<file path="src/rtl/tictac_pkg.sv">
// Shared types for the tic-tac-toe referee: cell codes, FSM states and the
// opponent helper used when handing the turn over.
package tictac_pkg;

  typedef enum logic [1:0] {
    EMPTY = 2'b00,
    X     = 2'b01,
    O     = 2'b10
  } cell_t;

  typedef enum logic [1:0] {
    PLAY,
    CHECK,
    OVER
  } state_t;

  function automatic cell_t opponent(input cell_t c);
    return (c == X) ? O : X;
  endfunction

endpackage

</file>
<file path="src/rtl/tictac_line_check.sv">
// Combinational detector: is any row, column or diagonal of the board
// completely owned by the given player?
module tictac_line_check
  import tictac_pkg::*;
#(
  parameter int N = 3
) (
  input  logic [2*N*N-1:0] board,
  input  cell_t            player,
  output logic             found
);

  logic lineOk;

  always_comb begin
    found  = 1'b0;
    lineOk = 1'b0;
    for (int r = 0; r < N; r++) begin
      lineOk = 1'b1;
      for (int c = 0; c < N; c++)
        if (board[2*(r*N+c) +: 2] != player) lineOk = 1'b0;
      found = found | lineOk;
    end
    for (int c = 0; c < N; c++) begin
      lineOk = 1'b1;
      for (int r = 0; r < N; r++)
        if (board[2*(r*N+c) +: 2] != player) lineOk = 1'b0;
      found = found | lineOk;
    end
    lineOk = 1'b1;
    for (int d = 0; d < N; d++)
      if (board[2*(d*N+d) +: 2] != player) lineOk = 1'b0;
    found = found | lineOk;
    lineOk = 1'b1;
    for (int d = 0; d < N; d++)
      if (board[2*(d*N+(N-1-d)) +: 2] != player) lineOk = 1'b0;
    found = found | lineOk;
  end

endmodule

</file>
<file path="src/rtl/tictac_referee.sv">
// Referee for an N x N tic-tac-toe game: validates moves, records the board,
// and declares a win or draw one cycle after each accepted move.
module tictac_referee
  import tictac_pkg::*;
#(
  parameter int         N     = 3,
  parameter logic [1:0] FIRST = 2'b01
) (
  input  logic                        clock,
  input  logic                        reset,
  input  logic                        newGame,
  input  logic [$clog2(N*N)-1:0]      move,
  input  logic                        moveValid,
  output logic                        moveReady,
  output logic [1:0]                  turn,
  output logic [2*N*N-1:0]            board,
  output logic [$clog2(N*N+1)-1:0]    moveCount,
  output logic                        illegal,
  output logic                        win,
  output logic [1:0]                  winner,
  output logic                        draw
);

  localparam int CELLS = N * N;
  localparam int IW    = $clog2(CELLS);
  localparam int CW    = $clog2(CELLS + 1);

  state_t state;
  logic   inRange;
  logic   occupied;
  logic   lineFound;

  assign moveReady = (state == PLAY) && !newGame && !reset;

  always_comb begin
    inRange  = 1'b0;
    occupied = 1'b0;
    for (int i = 0; i < CELLS; i++) begin
      if (move == IW'(i)) begin
        inRange  = 1'b1;
        occupied = (board[2*i +: 2] != EMPTY);
      end
    end
  end

  tictac_line_check #(.N(N)) lineCheck (
    .board (board),
    .player(cell_t'(turn)),
    .found (lineFound)
  );

  // During CHECK the turn register still holds the last mover's code.
  always_ff @(posedge clock) begin
    if (reset || newGame) begin
      state     <= PLAY;
      board     <= '0;
      moveCount <= '0;
      turn      <= FIRST;
      illegal   <= 1'b0;
      win       <= 1'b0;
      winner    <= EMPTY;
      draw      <= 1'b0;
    end else begin
      illegal <= 1'b0;
      case (state)
        PLAY: begin
          if (moveValid) begin
            if (inRange && !occupied) begin
              for (int i = 0; i < CELLS; i++)
                if (move == IW'(i)) board[2*i +: 2] <= turn;
              moveCount <= moveCount + CW'(1);
              state     <= CHECK;
            end else begin
              illegal <= 1'b1;
            end
          end
        end
        CHECK: begin
          if (lineFound) begin
            state  <= OVER;
            win    <= 1'b1;
            winner <= turn;
          end else if (moveCount == CW'(CELLS)) begin
            state <= OVER;
            draw  <= 1'b1;
          end else begin
            state <= PLAY;
            turn  <= opponent(cell_t'(turn));
          end
        end
        OVER: ;
        default: state <= PLAY;
      endcase
    end
  end

endmodule

</file>
<file path="config.mk">
export PLATFORM = asap7
export DESIGN_NAME = tictac_referee
export DESIGN_NICKNAME = d
export VERILOG_FILES = /design/src/rtl/tictac_pkg.sv /design/src/rtl/tictac_line_check.sv /design/src/rtl/tictac_referee.sv
export SDC_FILE = /design/constraint.sdc
export NUM_CORES = 1
export LEC_CHECK = 0
export ABC_CLOCK_PERIOD_IN_PS = 300
export BUFFER_PORTS_ARGS = -buffer_cell BUFx4_ASAP7_75t_R
export CORE_ASPECT_RATIO = 0.5
export CORE_MARGIN = 1
export CORE_UTILIZATION = 50
export CORNER = TC
export DETAILED_ROUTE_END_ITERATION = 8
export GPL_TIMING_DRIVEN = 0
export PLACE_DENSITY = 0.77
export SYNTH_ARGS = -nofsm -noshare
export SYNTH_HDL_FRONTEND = slang
export SYNTH_SLANG_ARGS = --single-unit
</file>
<file path="constraint.sdc">
# times in ps, capacitances in fF
create_clock -name clock -period 300 [get_ports clock]
set_input_delay 60 -clock clock [delete_from_list [all_inputs] [get_ports clock]]
set_output_delay 60 -clock clock [all_outputs]
set_load 0.5 [all_outputs]
</file>
### Word-level counts from Yosys, hierarchy flattened

Index checks and enable logic that the tools add are counted.

* bits in registers: 31
* logic and storage cells: 131

* $add $sub $neg: 1
* equality and inequality tests: 23
* multiplexer cells: 46
* bitwise gates (word level): 12
* reductions and logical operators: 33

Operator list (count)
* $mux W1: 40
* $reduce_and A4 Y1: 9
* $ne A2 B2 Y1: 9
* $reduce_bool A2 Y1: 9
* $eq A4 B3 Y1 const B: 4
* $reduce_and A3 Y1: 4
* $mux W2: 5
* $eq A4 B2 Y1 const B: 2
* $eq A4 B4 Y1 const B: 2
* $or A1 B1 Y1: 7
* $pmux W2 S3: 1
* $not A1 Y1: 5
* $add A4 B1 Y4 const B: 1
* $eq A2 B1 Y1 const B: 2
* $eq A4 B1 Y1 const B: 1
* $logic_not A4 Y1: 1
* $logic_and A1 B1 Y1: 3
* $logic_not A1 Y1: 3
* $reduce_or A3 Y1: 1
* $eq A2 B2 Y1 const B: 1
* $logic_not A2 Y1: 1
* $ne A2 B1 Y1 const B: 1
* $ne A2 B2 Y1 const B: 1
* $reduce_and A2 Y1: 1
* $logic_or A1 B1 Y1: 1

### Longest topological paths before layout

Gate-level depths: netlist of the first run.

* depth after elaboration: 15
* gate-level depth with buffers: 8

### By module

A second synthesis of the first run with hierarchy kept.

* cells, all modules: 244
* area total of the unflattened synthesis: 30.603 um^2

By module, submodules not included
* tictac_referee: instances 1, cells each 179, area an instance 22.468 um^2, sequential area each 9.040 um^2
* tictac_line_check: instances 1, cells each 65, area an instance 8.136 um^2, sequential area each 0.000 um^2

### Worst setup path before layout of the first run

Ideal clock, no wire load.

* path type: register -> register
* start point: register turn[1]
* end point: register turn[1]
* setup time: 17.4 ps
* data arrival time: 267.0 ps
* slack: 15.7 ps
* stages on the path, launching flop included: 9
* path buffers: 2
* period minus slack after synthesis: 284.3 ps
* cell sequence: DFFHQNx1 -> BUFx6f -> BUFx12f -> NAND3x1 -> AO22x1 -> AO221x1 -> AND4x2 -> AND5x2 -> AO21x2

* word-level cells in the longest chain between the ends: 13
* elaborated cells on any way between the ends: 41

Ends and longest elaborated chain
* from (decl): RTL line tictac_referee.sv:15 `output logic [1:0] turn,`
* from (signal assigned): RTL line tictac_referee.sv:88 `turn <= opponent(cell_t'(turn));`
* $ne A2 B2 Y1, on equally long branches: RTL line tictac_line_check.sv:21, tictac_line_check.sv:27, tictac_line_check.sv:32
* $mux W1, on equally long branches: RTL line tictac_line_check.sv:21, tictac_line_check.sv:27, tictac_line_check.sv:32
* $mux W1 (2 in series): RTL line tictac_line_check.sv:21 `if (board[2*(r*N+c) +: 2] != player) lineOk = 1'b0;`
* $or A1 B1 Y1 (2 in series): RTL line tictac_line_check.sv:22 `found = found | lineOk;`
* $or A1 B1 Y1 (3 in series): RTL line tictac_line_check.sv:28 `found = found | lineOk;`
* $or A1 B1 Y1: RTL line tictac_line_check.sv:33 `found = found | lineOk;`
* $or A1 B1 Y1: RTL line tictac_line_check.sv:37 `found = found | lineOk;`
* $not A1 Y1 (no line)
* $reduce_and A3 Y1 (no line)

Several ways; a longest one is shown, not always the timed one.
A chain may end at the register's enable or synchronous reset.

### Final worst setup path of the first run

* start point: register turn[1]
* end point: register winner[0]

* word-level cells in the longest chain between the ends: 12
* elaborated cells on any way between the ends: 38

Ends and longest elaborated chain
* $ne A2 B2 Y1, on equally long branches: RTL line tictac_line_check.sv:21, tictac_line_check.sv:27, tictac_line_check.sv:32
* $mux W1, on equally long branches: RTL line tictac_line_check.sv:21, tictac_line_check.sv:27, tictac_line_check.sv:32
* $mux W1 (2 in series): RTL line tictac_line_check.sv:21
* $or A1 B1 Y1 (2 in series): RTL line tictac_line_check.sv:22
* $or A1 B1 Y1 (3 in series): RTL line tictac_line_check.sv:28
* $or A1 B1 Y1: RTL line tictac_line_check.sv:33
* $or A1 B1 Y1 *: RTL line tictac_line_check.sv:37
* $reduce_and A2 Y1 (no line) *
* to (signal assigned): RTL line tictac_referee.sv:82 `winner <= turn;`
* to (decl): RTL line tictac_referee.sv:20 `output logic [1:0] winner,`

Every way passes the cells marked *; elsewhere a longest branch is shown, timed or not.

==> results of run 1 <==
final cells by class:
type,instances,area (um2)
Fill cell,309,22.53
Multi-Input combinational cell,158,17.96
Sequential cell,31,9.040
Timing Repair Buffer,40,4.097
Buffer,29,3.091
Inverter,38,1.662
Tap cell,40,1.166
Clock buffer,8,0.8165
synth_stat cells (2+ instances only):
cell type and n:
AND2x2 7, AND3x1 11, AND4x1 7, AO21x1 7, AO221x1 4, AO22x1 8
AOI21x1 5, BUFx12f 2, BUFx2 18, BUFx3 5, BUFx6f 4, DFFHQNx1 31
INVx1 38, NAND2x1 16, NAND3x1 17, NOR2x1 5, OA211x2 4, OA21x2 4
OAI22x1 16, OR2x2 5, OR3x1 25, OR4x1 3, OR5x1 3, XOR2x2 4
layout by cell type, fill, tap and decap left out, types with 6 or more instances in the layout:
master	n
AND2x2	7
AND3x1	11
AND4x1	7
AO21x1	7
AO22x1	7
BUFx2	19
BUFx4	42
BUFx6f	6
DFFHQNx1	31
INVx1	38
NAND2x1	16
NAND3x1	17
OAI22x1	16
OR3x1	25
power breakdown:
part           switching, uW  internal [uW]  total [uW]  leakage [uW]
clock network           41.7           45.4        87.1      0.000938
logic                   17.4           12.4        29.8        0.0337
registers              0.510            123         123       0.00678
total                   59.6            181         240        0.0414
cell families after synthesis:
logic type      Yosys count  share of synthesized area
simple gates            103                     0.3434
flops                    31                     0.2869
xor+xnor                  4                    0.02036
buf+inv                  67                     0.1435
compound gates           51                     0.2059
layer usage:
layer	share of wire	track usage
M2	0.38	0.1815
M5	0.042	0.03194
M3	0.49	0.1662
M7	0	0
M6	0	0
M4	0.094	0.02448
registers in the layout, indices dropped and copies added (netlist names):
register and cells:
turn 2, board 18, draw 1, illegal 1, state 2, winner 2, win 1, moveCount 4
worst max-delay path: cells and delay by family, from the launching register on:
kind | cells | cell delay, ps
flip-flops | 1 | 57
AO/OA/AOI/OAI | 3 | 92
AND/OR/NAND/NOR | 3 | 89
buffers and inverters | 2 | 49
timing repair:
item                                    4_1_cts  5_1_grt
cloned                                        0        1
resized for setup                             0        8
setup buffers                                 1        1
endpoints found under the setup margin        1       12
pin swaps                                     2        0
how the worst max path moves through the flow:
stage,cells past startpoint,slack (ps),to,from
floorplan,8,16,turn[1],turn[1]
finish,8,5,winner[0],turn[1]
global route,8,-3,winner[0],turn[1]
CTS,8,4,moveCount[3],board[8]
detailed placement,9,-14,moveCount[3],move[1]
global placement,9,-11,moveCount[3],move[1]
stage by stage:
stage / power (uW) / TNS (ps) / cells / util
floorplan: 149.7 / 0 / 256 / -
global placement: 157.0 / -107.4 / 333 / 0.6039
detailed placement: 157.3 / -169.6 / 333 / 0.6039
CTS: 239.9 / 0 / 342 / 0.6188
global route: 246.6 / -7.616 / 344 / 0.6268
finish: 240.3 / 0 / 344 / 0.6268
==> run summary, run 1 <==
row cnt: 20
Initial Util: 0.5220
grt ovf: 0
Pwr Density: 6352 nW/um2
largest net degree at the start of global routing: 11
Slew @ Worst Pin: 67.46 ps
VDD IR max: 0.002441 V
Final period util: 0.9844
Leak Pwr: 0.04141 uW
Final setup violation count: 0
yosys warns: 1
Post-DRT Antenna Nets: 0
aggregate routed wire length: 670 um
Synth cell types: 31
register bit total from synthesis: 31
# DRC: 0
syn nets: 264
# port buffers: 37
Final Cell Area: 37.84 um2
CTS tree: done
Slew Limit Fails: 0
clock sinks: 31
Chip Width: 13.23 um
first-pass GRT wire length: 1063 um
worst hold margin: 58.28 ps
DRT iter0 DRCs: 41
CP dominant cell by count: OR3x1
Worst Reg-to-Reg Cells: 8
cts hold-fix bufs: 0
FF-to-FF End: winner[0]
Syn Area/Cell: 0.1231 um2
vias: 2508
crit start category: flop
total track usage: 0.08263
share of layout cells above drive strength 1: 0.3487
relative slew slack: 0.7892
htree depth: 2
core area: 60.36 um2
RSZ-0062 raised after global routing: true
Tmin final: 295.3 ps
post-synthesis sequential area ratio: 0.2869
CP required: 350 ps
r2r startpoint: turn[1]
vias per cell: 7.291
hold path endpoint: moveCount[1]
DRT M2 WL: 253 um
CP Cell Sequence: BUFx6f > BUFx3 > OR3x1 > AO22x2 > AO221x1 > AND4x2 > OR3x1 > OA211x2
dpl hpwl: 505 um
placed standard-cell area: 36.45 um2
Post-Syn Instances: 256
total of max-cap violations: 0
P&R area growth vs syn: 20.08%
critical path class: reg -> reg
CTS buffer count: 5
TritonRoute pass-1 iters: 4
num ports: 38
dpl ws: -14.18 ps
Net count, final: 311
Async S/R FF share, synth: 0
vias in the first global route: 2294
full die area: 100.7 um2
DR WL/cell: 1.948 um
synthesized area: 31.51 um2
WP data arrival: 345 ps
fmax: 3386 MHz
Hold Path Cell Cnt: 1
clock tree buffer depth: 2
Die H: 7.613 um
Worst Setup End Kind: flop
DR WL M3: 325 um
crit-path max cell delay: 57 ps
type of the tightest min-delay check: reg -> reg
top cells by area, synth: DFFHQNx1, NAND3x1, OAI22x1
Final WS setup: 4.673 ps
GPL Wtd Cong: 0.5756
Worst-path clk slew: 20 ps
slowest CP cell: DFFHQNx1
CTS Root Cell: BUFx4
status: finished clean
# diodes: 0
cell taking the most area after synthesis: DFFHQNx1
Worst-Skew Late Latency: 54 ps
Setup Skew: 2.587 ps
M4 wire length: 63 um
hold path start: moveCount[1]
R2R setup slack: 5 ps
Fin. Hold Viols: 0
crit path max fanout: 6
Post-synth top flop: DFFHQNx1
Yosys top cell area share: 0.2869
No activity file was read; power rests on OpenSTA's default activity.
==> run 2, diff against run 1 <==
SKIP_LAST_GASP = 1   (was not set)
SYNTH_HIERARCHICAL = 1   (was not set)
SYNTH_MINIMUM_KEEP_SIZE = 0   (was not set)
==> run summary, run 2 <==
Slew Limit Fails: 0 (unchanged)
htree depth: 2 (unchanged)
CP required: 352 ps (+2 ps)
placed standard-cell area: 35.62 um2 (-2.3%)
relative slew slack: 0.7723 (-0.01683)
# diodes: 0 (unchanged)
Pwr Density: 6302 nW/um2 (-0.78%)
Post-DRT Antenna Nets: 0 (unchanged)
aggregate routed wire length: 620 um (-7.5%)
Final WS setup: -25.31 ps (-29.98 ps)
CTS buffer count: 5 (unchanged)
CTS tree: done
register bit total from synthesis: 31 (unchanged)
TritonRoute pass-1 iters: 3 (-1)
Fin. Hold Viols: 0 (unchanged)
crit start category: flop
core area: 59.49 um2 (-1.4%)
worst hold margin: 41.65 ps (-16.63 ps)
Post-Syn Instances: 244 (-4.7%)
DR WL M3: 314 um (-3.4%)
type of the tightest min-delay check: in -> reg
dpl ws: -82.46 ps (-68.28 ps)
critical path launch point: turn[1]
# DRC: 0 (unchanged)
Final Cell Area: 38.01 um2 (+0.46%)
total of max-cap violations: 0 (unchanged)
R2R setup slack: -25 ps (-30 ps)
Final setup violation count: 6 (+6)
cell taking the most area after synthesis: DFFHQNx1
Yosys top cell area share: 0.2954 (+0.008475)
Worst-Skew Late Latency: 54 ps (about the same)
critical path class: reg -> reg
vias: 2394 (-4.5%)
clock tree buffer depth: 2 (unchanged)
PnR Total Power: 239.5 uW (-0.32%)
Die H: 7.532 um (-1.1%)
r2r startpoint: turn[1]
yosys warns: 33 (+32)
hold path start: move[0]
Hold Path Cell Cnt: 3 (+2)
Tmin final: 325.3 ps (+29.98 ps)
WP data arrival: 377 ps (+32 ps)
Slew @ Worst Pin: 72.85 ps (+5.386 ps)
synthesized area: 30.60 um2 (-2.9%)
Synth cell types: 32 (+3.2%)
VDD IR max: 0.002656 V (+8.8%)
top cells by area, synth: DFFHQNx1, NAND3x1, OR3x1
grt ovf: 0 (unchanged)
Post-synth top flop: DFFHQNx1
clock sinks: 31 (unchanged)
Leak Pwr: 0.04236 uW (+2.3%)
largest net degree at the start of global routing: 11 (unchanged)
Syn Area/Cell: 0.1254 um2 (+1.9%)
GPL Wtd Cong: 0.5532 (-3.9%)
Worst-path clk slew: 19 ps (about the same)
first-pass GRT wire length: 1044 um (-1.8%)
most common cell in the netlist: INVx1
fmax: 3074 MHz (-9.2%)
vias in the first global route: 2343 (+2.1%)
syn nets: 252 (-4.5%)
Worst Reg-to-Reg Cells: 10 (+2)
Chip Width: 13.06 um (-1.2%)
commonest non-fill, non-tap cell in the layout: BUFx4
Largest Register: board
Net count, final: 309 (-0.64%)
RSZ-0062 raised after global routing: true
total track usage: 0.08116 (-0.001466)
M4 wire length: 46 um (-27%)
FF-to-FF End: turn[0]
DRT iter0 DRCs: 36 (-12%)
Async S/R FF share, synth: 0 (unchanged)
hold path endpoint: board[4]
row cnt: 20 (unchanged)
dpl hpwl: 473.6 um (-6.2%)
P&R area growth vs syn: 24.20%
crit path max fanout: 11 (+5)
Final period util: 1.084 (+0.09994)
CTS Root Cell: BUFx4
Setup Skew: 2.639 ps (+0.05200 ps)
post-synthesis sequential area ratio: 0.2954 (+0.008475)
setup TNS: -121.6 ps (-121.6 ps)
synth cell count leaders: INVx1, DFFHQNx1, OR3x1
failing checks: setup timing
full die area: 98.40 um2 (-2.3%)
# port buffers: 36 (-2.7%)
status: finished with violations
DR WL/cell: 1.813 um (-6.9%)
max FFs per register: 18 (unchanged)
most frequent cells in the layout: BUFx4, INVx1, DFFHQNx1, OR3x1
share of layout cells above drive strength 1: 0.3642 (+0.01555)
vias per cell: 7.000 (-4.0%)
DRT M2 WL: 235 um (-7.1%)
Worst Setup End Kind: flop
Initial Util: 0.5145 (-0.007519)
num ports: 38 (unchanged)
Largest regs: board: 18 flops, moveCount: 4 flops
[run 2: layout make-up]
type / count / area, um2
repair buffers: 51 / 5.161
plain buffers: 16 / 1.764
inverters: 37 / 1.720
well taps: 40 / 1.166
flip-flops and latches: 31 / 9.040
multi-input cells: 159 / 18.34
clock buffers: 8 / 0.8165
fillers: 341 / 21.48
[run 2: cell families (layout without fill, tap and decap cells)]
group                     Yosys count  count (layout)  synth area share
AOI/OAI and AO/OA                  56              56            0.2206
buffers and inverters              54             112            0.1134
DFF                                31              31            0.2954
xor gates and xnor gates            6               6           0.03287
and+or+nand+nor                    97              97            0.3378
[run 2: what timing repair did]
| action | in CTS | in global routing |
|---|---|---|
| setup buffers | 7 | 6 |
| hold buffers | 0 | 0 |
| gates resized for setup | 8 | 3 |
| endpoints found under the setup margin | 7 | 7 |
| gates cloned | 1 | 1 |
| pin swaps | 9 | 6 |
[run 2: worst max-delay path by stage]
stage,slack (ps),endpoint,depth (start not counted)
after floorplan,-52,turn[1],10
after global placement,-81,turn[1],10
after detailed placement,-82,turn[1],10
after CTS,-26,turn[1],11
after global routing,-34,turn[0],10
final,-25,turn[0],10
[run 2: report_power, final]
part / internal (uW) / leakage (uW) / switching [uW]
registers: 123 / 0.00678 / 0.585
clock network: 45.4 / 0.000938 / 41.0
logic: 12.3 / 0.0346 / 17.3
total: 181 / 0.0424 / 58.9
[run 2: through the flow]
step | std cells | utilization
2_1_floorplan | 244 | -
3_3_place_gp | 320 | 0.5988
3_5_place_dp | 320 | 0.5988
4_1_cts | 336 | 0.6299
5_1_grt | 342 | 0.6390
6_report | 342 | 0.6390
[run 2: critical path: stages, from the launching register on]
cell	delay (ps)
DFFHQNx1	59
INVx2	13
BUFx6f	24
BUFx12f	23
NAND3x1	14
AOI22x1	13
OA211x2	32
OR4x1	45
OR2x2	29
OR4x1	42
AO21x1	25
[run 2: per-layer routing]
metal  GRT usage  part of all wire
M2        0.1800              0.38
M3        0.1683              0.51
M4       0.02228             0.074
M5       0.02485             0.037
M6             0                 0
M7             0                 0
==> run 3, diff against run 2 <==
REMOVE_ABC_BUFFERS = 1   (was not set)
==> run summary, run 3 (synthesized netlist as in run 2, its figures left out) <==
vias in the first global route: 2233 (-4.7%)
core area: 59.49 um2 (unchanged)
placed standard-cell area: 33.71 um2 (-5.4%)
CTS tree: done
grt ovf: 0 (unchanged)
DR WL/cell: 1.926 um (+6.2%)
htree depth: 2 (unchanged)
Final WS setup: -29.70 ps (-4.389 ps)
total of max-cap violations: 0 (unchanged)
total track usage: 0.08149 (+0.0003337)
largest net degree at the start of global routing: 21 (+10)
GR Util M3: 0.1584 (-0.009841)
# DRC: 0 (unchanged)
Tmin final: 329.7 ps (+4.389 ps)
Fin. Hold Viols: 0 (unchanged)
first-pass GRT wire length: 1041 um (-0.29%)
dpl ws: -171.0 ps (-88.54 ps)
dpl hpwl: 430.6 um (-9.1%)
row cnt: 20 (unchanged)
crit path max fanout: 6 (-5)
Die H: 7.532 um (unchanged)
Post-DRT Antenna Nets: 0 (unchanged)
Setup Skew: 3.599 ps (+0.9601 ps)
Largest Register: board
fillers: 314 (-7.9%)
busiest layer in global routing: M2
# port buffers: 37 (+2.8%)
VDD IR max: 0.002574 V (-3.1%)
area of the multi-input gates: 18.21 um2 (-0.72%)
Final period util: 1.099 (+0.01463)
failing checks: setup timing
CTS buffer count: 5 (unchanged)
crit start category: flop
M4 wire length: 58 um (+26%)
Pwr Density: 6595 nW/um2 (+4.7%)
share of layout cells above drive strength 1: 0.3298 (-0.03441)
Worst-path clk slew: 21 ps (about the same)
Largest regs: board: 18 flops, moveCount: 4 flops
Placed Cells: 304 (-5.0%)
Worst Setup End Kind: flop
grt M2 use: 0.1891 (+0.009115)
clock tree buffer depth: 2 (unchanged)
DRT iter0 DRCs: 27 (-25%)
Worst-Skew Late Latency: 54 ps (about the same)
critical path class: reg -> reg
setup TNS: -141.8 ps (-20.24 ps)
DR WL M3: 300 um (-4.5%)
CTS Root Cell: BUFx4
register area: 9.069 um2 (+0.32%)
fmax: 3033 MHz (-1.3%)
commonest non-fill, non-tap cell in the layout: BUFx4
WP data arrival: 370 ps (-8 ps)
# diodes: 0 (unchanged)
status: finished with violations
Final setup violation count: 6 (unchanged)
Chip Width: 13.06 um (unchanged)
Initial Util: 0.5145 (unchanged)
aggregate routed wire length: 626 um (+0.97%)
P&R area growth vs syn: 18.11%
Net count, final: 292 (-5.5%)
RSZ-0062 raised after global routing: true
clock sinks: 31 (unchanged)
relative slew slack: 0.6036 (-0.1688)
Slew @ Worst Pin: 126.9 ps (+54.01 ps)
post-route insts no fill: 325 (-5.0%)
DRT M2 WL: 243 um (+3.4%)
most frequent cells in the layout: BUFx4, INVx1, DFFHQNx1, OR3x1, NAND3x1
Slew Limit Fails: 0 (unchanged)
type of the tightest min-delay check: reg -> reg
vias per cell: 7.123 (+1.8%)
Leak Pwr: 0.03847 uW (-9.2%)
TritonRoute pass-1 iters: 4 (+1)
Final Cell Area: 36.14 um2 (-4.9%)
vias: 2315 (-3.3%)
max FFs per register: 18 (unchanged)
CP required: 340 ps (-12 ps)
num ports: 38 (unchanged)
M4 usage: 0.02310 (+0.0008251)
full die area: 98.40 um2 (unchanged)
GPL Wtd Cong: 0.5660 (+2.3%)
-- run 3: cell count changes in the layout (fill, tap and decap cells not counted), sizes merged --
cell	delta
BUF	-19
INV	+2
-- run 3: critical path, stage by stage (launching register included) --
cell	delay, ps
DFFHQNx2	79
INVx4	20
BUFx6f	23
OR3x1	18
AOI22x1	12
OA211x2	34
OR4x1	40
OR2x2	29
OR4x1	41
AOI21x1	15
-- run 3: what timing repair did --
| item | 4_1_cts | 5_1_grt |
|---|---|---|
| gates cloned | 2 | 0 |
| setup buffers | 10 | 1 |
| setup endpoints to repair | 9 | 7 |
| pin swaps | 6 | 3 |
| resized for setup | 12 | 3 |
| hold buffers | 0 | 0 |
-- run 3: worst paths after layout --
kind / from / end / slack (ps) / cells after the start
max reg2reg: turn[0] / turn[1] / -30 / 9
min reg2reg: board[3] / board[3] / 53 / 1
max: turn[0] / turn[1] / -30 / 9
min: board[3] / board[3] / 53 / 1
-- run 3: metal layers --
| metal | share of wire | up-vias |
|---|---|---|
| M2 | 0.39 | 1224 |
| M3 | 0.48 | 132 |
| M1 | - | 928 |
| M6 | 0 | 0 |
| M7 | 0 | - |
| M5 | 0.037 | 0 |
| M4 | 0.093 | 31 |
-- run 3: per-stage QoR --
stage | utilization | hold slack, ps | total power [uW]
after global placement | 0.5667 | 53.37 | 153.9
after detailed placement | 0.5667 | 53.69 | 154.1
after floorplan | - | 51.94 | 145.9
after CTS | 0.6039 | 52.71 | 238.2
final | 0.6076 | 53.12 | 238.4
after global routing | 0.6076 | 52.76 | 243.7
-- run 3: final cells by class --
cell class                      instances  share of cell area
Timing Repair inverter                  2            0.004034
Tap cell                               40             0.03227
Inverter                               37             0.04881
Timing Repair Buffer                   48              0.1376
Sequential cell                        31              0.2509
Multi-Input combinational cell        159              0.5038
Clock buffer                            8             0.02259
-- run 3: power breakdown --
part | internal [uW] | switching (uW)
clock network | 45.5 | 41.7
logic | 10.8 | 16.6
registers | 123 | 0.875
total | 179 | 59.2
